File: config.mk
export PLATFORM = asap7
export DESIGN_NAME = sr_reg_bank
export DESIGN_NICKNAME = d
export VERILOG_FILES = /design/src/rtl/sr_reg_bank_pkg.sv /design/src/rtl/sr_reg_bank_cell.sv /design/src/rtl/sr_reg_bank.sv
export SDC_FILE = /design/constraint.sdc
export NUM_CORES = 1
export LEC_CHECK = 0
export BUFFER_PORTS_ARGS = -buffer_cell BUFx2_ASAP7_75t_R
export CORE_ASPECT_RATIO = 0.7
export CORE_UTILIZATION = 51
export CORNER = TC
export DETAILED_ROUTE_END_ITERATION = 7
export PLACE_DENSITY = 0.75
export SLEW_MARGIN = 10
export SYNTH_ARGS = -nofsm -noshare
export SYNTH_HDL_FRONTEND = slang
export SYNTH_SLANG_ARGS = --single-unit
export TNS_END_PERCENT = 10
File: constraint.sdc
# times in ps, capacitances in fF
create_clock -name clk -period 250 [get_ports clk]
set_input_delay 25 -clock clk [delete_from_list [all_inputs] [get_ports clk]]
set_output_delay 25 -clock clk [all_outputs]
set_load 1 [all_outputs]
File: src/rtl/sr_reg_bank_pkg.sv
// rtl/sr_reg_bank_pkg.sv - conflict policy encodings and per-bit next-state rule
package sr_reg_bank_pkg;

    localparam logic [1:0] MODE_HOLD    = 2'd0;
    localparam logic [1:0] MODE_SET_DOM = 2'd1;
    localparam logic [1:0] MODE_RST_DOM = 2'd2;
    localparam logic [1:0] MODE_TOGGLE  = 2'd3;

    // Every {s,r,mode} combination maps to a defined bit, so no X can escape.
    function automatic logic sr_next(input logic q, input logic s, input logic r,
                                     input logic [1:0] mode);
        logic n;
        n = q;
        case ({s, r})
            2'b00: n = q;
            2'b10: n = 1'b1;
            2'b01: n = 1'b0;
            default: begin
                case (mode)
                    MODE_HOLD:    n = q;
                    MODE_SET_DOM: n = 1'b1;
                    MODE_RST_DOM: n = 1'b0;
                    default:      n = ~q;
                endcase
            end
        endcase
        return n;
    endfunction

endpackage

File: src/rtl/sr_reg_bank_cell.sv
// rtl/sr_reg_bank_cell.sv - one set/reset channel with edge pulses and sticky conflict flag
module sr_cell
    import sr_reg_bank_pkg::*;
#(
    parameter logic RESET_BIT = 1'b0
) (
    input  logic       clk,
    input  logic       rst,
    input  logic       en,
    input  logic [1:0] mode,
    input  logic       set,
    input  logic       clr,
    input  logic       ld,
    input  logic       ld_data,
    input  logic       conflict_clr,
    output logic       q,
    output logic       q_rise,
    output logic       q_fall,
    output logic       conflict,
    output logic       conflict_evt
);

    logic q_nxt;

    assign conflict_evt = en & ~ld & set & clr;

    always_comb begin
        q_nxt = q;
        if (ld)
            q_nxt = ld_data;
        else if (en)
            q_nxt = sr_next(q, set, clr, mode);
    end

    // A new conflict outranks a same-edge clear so no event is ever lost.
    always_ff @(posedge clk) begin
        if (rst) begin
            q        <= RESET_BIT;
            q_rise   <= 1'b0;
            q_fall   <= 1'b0;
            conflict <= 1'b0;
        end else begin
            q        <= q_nxt;
            q_rise   <= ~q & q_nxt;
            q_fall   <= q & ~q_nxt;
            conflict <= conflict_evt | (conflict & ~conflict_clr);
        end
    end

endmodule

File: src/rtl/sr_reg_bank.sv
// rtl/sr_reg_bank.sv - bank of set/reset status bits with saturating conflict counter
module sr_reg_bank
    import sr_reg_bank_pkg::*;
#(
    parameter int               WIDTH     = 8,
    parameter int               CNT_W     = 8,
    parameter logic [WIDTH-1:0] RESET_VAL = '0
) (
    input  logic             clk,
    input  logic             rst,
    input  logic             en,
    input  logic [1:0]       mode,
    input  logic [WIDTH-1:0] set,
    input  logic [WIDTH-1:0] clr,
    input  logic             ld,
    input  logic [WIDTH-1:0] ld_data,
    input  logic [WIDTH-1:0] conflict_clr,
    output logic [WIDTH-1:0] q,
    output logic [WIDTH-1:0] q_rise,
    output logic [WIDTH-1:0] q_fall,
    output logic [WIDTH-1:0] conflict,
    output logic [CNT_W-1:0] conflict_cnt
);

    logic [WIDTH-1:0] conflict_evt;
    logic             any_evt;

    for (genvar i = 0; i < WIDTH; i++) begin : g_cell
        sr_cell #(
            .RESET_BIT (RESET_VAL[i])
        ) u_cell (
            .clk          (clk),
            .rst          (rst),
            .en           (en),
            .mode         (mode),
            .set          (set[i]),
            .clr          (clr[i]),
            .ld           (ld),
            .ld_data      (ld_data[i]),
            .conflict_clr (conflict_clr[i]),
            .q            (q[i]),
            .q_rise       (q_rise[i]),
            .q_fall       (q_fall[i]),
            .conflict     (conflict[i]),
            .conflict_evt (conflict_evt[i])
        );
    end

    assign any_evt = |conflict_evt;

    // One count per cycle regardless of how many channels conflict; sticks at all-ones.
    always_ff @(posedge clk) begin
        if (rst)
            conflict_cnt <= '0;
        else if (any_evt && (conflict_cnt != {CNT_W{1'b1}}))
            conflict_cnt <= conflict_cnt + CNT_W'(1);
    end

endmodule

==> run metrics, run 1 <==
outcome=finished clean; final net count=397; gpl congestion=0.529; initial core utilization=0.522; ratio of cells with drive above 1 in the final layout=0.406; Chip Height=8.88 µm; port bufs=77; placed cell area=38.8 µm²; hold crit path type=input pin to flop; R2R Setup Slk=6 ps; asr flop ratio synth=0; total CTS buffers=5; CP arrival=298 ps; Req. time, crit path=304 ps; critical path class=flop to flop; antenna-violating nets left=0; vias in the first global route=2562; setup ws final=5.75 ps; RSZ-0062 raised after global routing=false; Rows=25; Root Driver=BUFx2; Final Cycle Share=0.977; # setup viols final=0; reg2reg start=conflict_cnt[2]; Distinct cells, synth=29; f_max=4.09 GHz; Via density=6.73; Post-Syn Area=34.4 µm²; DRT Pass-1 Iters=3; Final Hold Fails=0; Worst setup SP type=flop; Detailed Place HPWL=543 µm; CP max FO=5; maxcap violations=0; register area share after synthesis=0.339; largest net degree at the start of global routing=33; RR Endpoint=conflict_cnt[6]; Clock Sinks=40; fin util=0.619; CTS tree=built; Die ar.=105 µm²; worst vdd ir=2.74 mV; DP Worst Slack=13.1 ps; actual slew at the worst max-slew pin=80.9 ps; design area=40.8 µm²; die width=11.8 µm; CP Capture Type=flop; area grow syn2layout=18.5%; Seq cells post-synth=40; post-cts resize count=0; drt drc=0; LEAKAGE=0.0341 µW; hold_sp=conflict_clr[6]; worst r2r path cells=4; final hold slack=4.37 ps; Vias=2760; Syn Nets=333; Top Ports=78; Tmin final=244 ps; core area=66.0 µm²; setup tns final=0 ps; initial drt markers=62; Routed WL per cell=1.72 µm; Routed WL=704 µm; CTS max path bufs=2; Post-synth top flop=DFFHQNx1; GRT overflow=0; Slew headroom=0.747; Skew-Pair Late Insertion Delay=54 ps; Ant. Diodes=0; average cell area after synthesis=0.117 µm²; total of warnings raised by yosys=1; Tot GR Track Use=0.0832; Pins Over Slew Limit=0; worst setup path end=conflict_cnt[6]; power per cell area=9710 nW/µm²; critical path launch point=conflict_cnt[2]; Post-Syn Instances=295; clock slew at reported path FFs=38 ps; htree depth=2; global-route wire length before repair=1120 µm; clk_skew=4.12 ps
timing repair:
item / CTS / global route
endpoints found under the hold margin: 17 / 0
hold buffers: 18 / 0
setup buffers: 0 / 0
report_power, final:
group | switching (µW) | internal (µW)
logic | 48.1 | 43.7
registers | 5.88 | 199
clock network | 63.5 | 36.6
sequential cells by signal, summed over array words and instances, names as in the netlist:
name,cells
g_cell.u_cell.conflict,8
g_cell.u_cell.q_fall,8
conflict_cnt,8
g_cell.u_cell.q,8
g_cell.u_cell.q_rise,8
per-layer routing:
| layer | vias up | routed length [µm] | global-route usage |
|---|---|---|---|
| M2 | 1418 | 280 | 0.201 |
| M3 | 189 | 301 | 0.142 |
| M6 | 0 | 0 | 0 |
| M1 | 1105 | - | - |
| M4 | 48 | 89 | 0.0380 |
| M7 | - | 0 | 0 |
| M5 | 0 | 33 | 0.0290 |
synth_stat cells (7+ instances only):
master	n	share of area
AO21x1	9	0.023
NOR2x1	16	0.041
OAI22x1	9	0.038
DFFHQNx1	40	0.34
OR5x1	10	0.034
OA21x2	15	0.044
OA211x2	12	0.041
NAND2x1	18	0.046
AOI221x1	7	0.041
AND3x1	12	0.030
INVx1	58	0.074
BUFx2	41	0.087
AND4x1	7	0.021
OR3x1	9	0.023
worst max-delay path, stage by stage (launching register included):
cell	delay, ps
DFFHQNx1	70
OR5x1	67
OR4x1	42
OR3x1	29
OA211x2	35
cells in the final DEF (no fill, tap or decap), types with 9 or more instances in the layout:
master / instances
BUFx2: 100
OAI22x1: 9
NAND2x1: 18
AND3x1: 12
INVx1: 58
OR5x1: 10
OA21x2: 15
AO21x1: 9
NOR2x1: 16
DFFHQNx1: 40
OA211x2: 12
OR3x1: 9
layout make-up:
type,instances,area [µm²]
fillers,358,25.2
multi-input cells,151,16.7
flip-flops and latches,40,11.7
repair buffers,102,7.65
inverters,59,2.65
well taps,50,1.46
clock buffers,7,0.598
clock inverters,1,0.0729
metrics by stage:
| step | total power [µW] | cells |
|---|---|---|
| final | 396 | 410 |
| after global routing | 408 | 410 |
| after floorplan | 278 | 295 |
| after detailed placement | 300 | 384 |
| after CTS | 398 | 410 |
| after global placement | 299 | 384 |
worst min path at each step:
stage | slack [ps] | endpoint | cells after the start
detailed placement | 55 | g_cell[6].u_cell.conflict | 3
global placement | 54 | g_cell[6].u_cell.conflict | 3
CTS | 4 | g_cell[6].u_cell.conflict | 4
finish | 4 | g_cell[6].u_cell.conflict | 4
floorplan | 35 | g_cell[0].u_cell.q | 2
global route | 4 | g_cell[7].u_cell.conflict | 4
logic make-up after synthesis:
| kind of cell | count (synthesis) | synth area share |
|---|---|---|
| buffers and inverters | 104 | 0.176 |
| DFF | 40 | 0.339 |
| and+or+nand+nor | 86 | 0.236 |
| AOI/OAI and AO/OA | 65 | 0.249 |
No activity file was read; power rests on OpenSTA's default activity.
==> run 2: changes to the inputs <==
--- a/config.mk
+++ b/config.mk
@@ -5,12 +5,14 @@
 export SDC_FILE = /design/constraint.sdc
 export NUM_CORES = 1
 export LEC_CHECK = 0
+export ABC_AREA = 0
 export BUFFER_PORTS_ARGS = -buffer_cell BUFx2_ASAP7_75t_R
 export CORE_ASPECT_RATIO = 0.7
 export CORE_UTILIZATION = 51
 export CORNER = TC
 export DETAILED_ROUTE_END_ITERATION = 7
-export PLACE_DENSITY = 0.75
+export MAX_ROUTING_LAYER = M5
+export PLACE_DENSITY_LB_ADDON = 0.3
 export SLEW_MARGIN = 10
 export SYNTH_ARGS = -nofsm -noshare
 export SYNTH_HDL_FRONTEND = slang
==> run 2 against run 1 <==
Net effect: setup slack improved by 3.6 ps; sequential cell count did not move; sequential power about the same; critical endpoint unchanged; maximum frequency up 1.5%; global-route usage is 2.3 points higher; worst hold slack improved by 2.8 ps; via count decreased by 0.94%; first-iteration DRC count down 24%; largest power group unchanged; clock-buffer cell count stayed put; register-to-register slack better by 4 ps.
==> run metrics, run 2 (synthesis gave the netlist of run 1 again) <==
antenna-violating nets left=0 (unchanged); post-route insts no fill=408 (-0.49%); max incr delay on CP=68 ps (-2 ps); port bufs=77 (unchanged); total CTS buffers=5 (unchanged); Hold Buf Count CTS=16 (-2); largest net degree at the start of global routing=32 (-3.0%); LEAKAGE=0.0339 µW (-0.69%); Detailed Place HPWL=546 µm (+0.59%); hold_sp=conflict_clr[6]; Final Cycle Share=0.963 (-0.0144); worst setup path end=conflict_cnt[6]; Rows=25 (unchanged); GRT overflow=0 (unchanged); CTS tree=built; die width=11.8 µm (unchanged); vias in the first global route=2569 (+0.27%); Req. time, crit path=303 ps (about the same); core area=66.0 µm² (unchanged); Skew-Pair Late Insertion Delay=53 ps (about the same); M3 wire len=290 µm (-3.7%); worst vdd ir=3.30 mV (+21%); Routed WL per cell=1.70 µm (-0.94%); CP max FO=5 (unchanged); initial core utilization=0.522 (unchanged); Worst path slowest cell=DFFHQNx1; maxcap violations=0 (unchanged); CP arrival=294 ps (-4 ps); drt drc=0 (unchanged); CTS max path bufs=2 (unchanged); final net count=396 (-0.25%); Clock Sinks=40 (unchanged); crit path cell chain=OR5x1 > OR4x1 > OR3x1 > OA211x2; Worst setup SP type=flop; f_max=4.16 GHz (+1.5%); power per cell area=9590 nW/µm² (-1.2%); global-route wire length before repair=1120 µm (-0.45%); Tot GR Track Use=0.107 (+0.0233); Routed WL=694 µm (-1.4%); CP Capture Type=flop; clock slew at reported path FFs=34 ps (-4 ps); worst r2r path cells=4 (unchanged); gpl congestion=0.585 (+11%); Slew headroom=0.587 (-0.161); Pins Over Slew Limit=0 (unchanged); critical path launch point=conflict_cnt[2]; Chip Height=8.88 µm (unchanged); area grow syn2layout=18.0%; Placed Cells=385 (+0.26%); commonest cells after routing, fill and taps aside=BUFx2, INVx1, DFFHQNx1, NAND2x1, NOR2x1; hold crit path type=input pin to flop; initial drt markers=47 (-24%); Root Driver=BUFx2; reg2reg start=conflict_cnt[2]; Vias=2734 (-0.94%); setup tns final=0 ps (unchanged); RSZ-0062 raised after global routing=false; fin util=0.616 (-0.00287); Final Hold Fails=0 (unchanged); M4 routed WL=80 µm (-10%); commonest non-fill, non-tap cell in the layout=BUFx2; actual slew at the worst max-slew pin=132 ps (+51.4 ps); M2 WL=290 µm (+3.6%); RR Endpoint=conflict_cnt[6]; outcome=finished clean; Ant. Diodes=0 (unchanged); R2R Setup Slk=9 ps (+4 ps); Die ar.=105 µm² (unchanged); final hold slack=7.12 ps (+2.75 ps); Via density=6.70 (-0.46%); ratio of cells with drive above 1 in the final layout=0.402 (-0.00332); DRT Pass-1 Iters=4 (+1); postcts setup bufs=0 (unchanged); post-cts resize count=0 (unchanged); Top Ports=78 (unchanged); # setup viols final=0 (unchanged); clk_skew=4.52 ps (+0.405 ps); Tmin final=241 ps (-3.60 ps); htree depth=2 (unchanged); critical path class=flop to flop
run 2: cell count changes in the layout (fill, tap and decap cells not counted), sizes merged:
cell,previous run,this run
BUF,109,108
INV,60,59
run 2: how the worst min path moves through the flow:
stage / endpoint / slack, ps / cells past startpoint
after floorplan: g_cell[0].u_cell.q / 35 / 2
after global placement: g_cell[6].u_cell.conflict / 54 / 3
after detailed placement: g_cell[7].u_cell.conflict / 55 / 3
after CTS: g_cell[6].u_cell.conflict / 6 / 4
after global routing: g_cell[7].u_cell.conflict / 4 / 4
final: g_cell[6].u_cell.conflict / 7 / 4
run 2: stage by stage:
stage | setup slack (ps) | instance area [µm²] | power (µW)
6_report | 9.36 | 40.6 | 390
5_1_grt | 9.54 | 40.6 | 402
4_1_cts | 12.6 | 40.6 | 391
3_5_place_dp | 14.8 | 38.9 | 300
3_3_place_gp | 18.4 | 38.9 | 299
2_1_floorplan | 16.2 | 34.4 | 278
run 2: routing by layer:
metal / vias up / part of all wire / global-route usage
M1: 1102 / - / -
M2: 1381 / 0.42 / 0.195
M3: 206 / 0.42 / 0.144
M4: 45 / 0.12 / 0.0352
M5: 0 / 0.048 / 0.0286
M6: 0 / 0 / -
M7: - / 0 / -
run 2: layout make-up:
cell class                 count  area [µm²]
clock buffer                   7       0.598
inverter                      59        2.65
multi-input combinational    151        16.7
timing repair buffer         101        7.54
tap                           50        1.46
sequential                    40        11.7
fill                         363        25.3
run 2: where the power goes:
group,switching [µW],internal [µW]
Clock,59.0,35.0
Combinational,47.8,43.3
Sequential,5.96,199
Total,113,277
run 2: worst max-delay path, delay by kind of cell (launching register included):
family	cells	cell delay [ps]
AO/OA/AOI/OAI	1	35
AND/OR/NAND/NOR	3	138
flip-flops	1	68
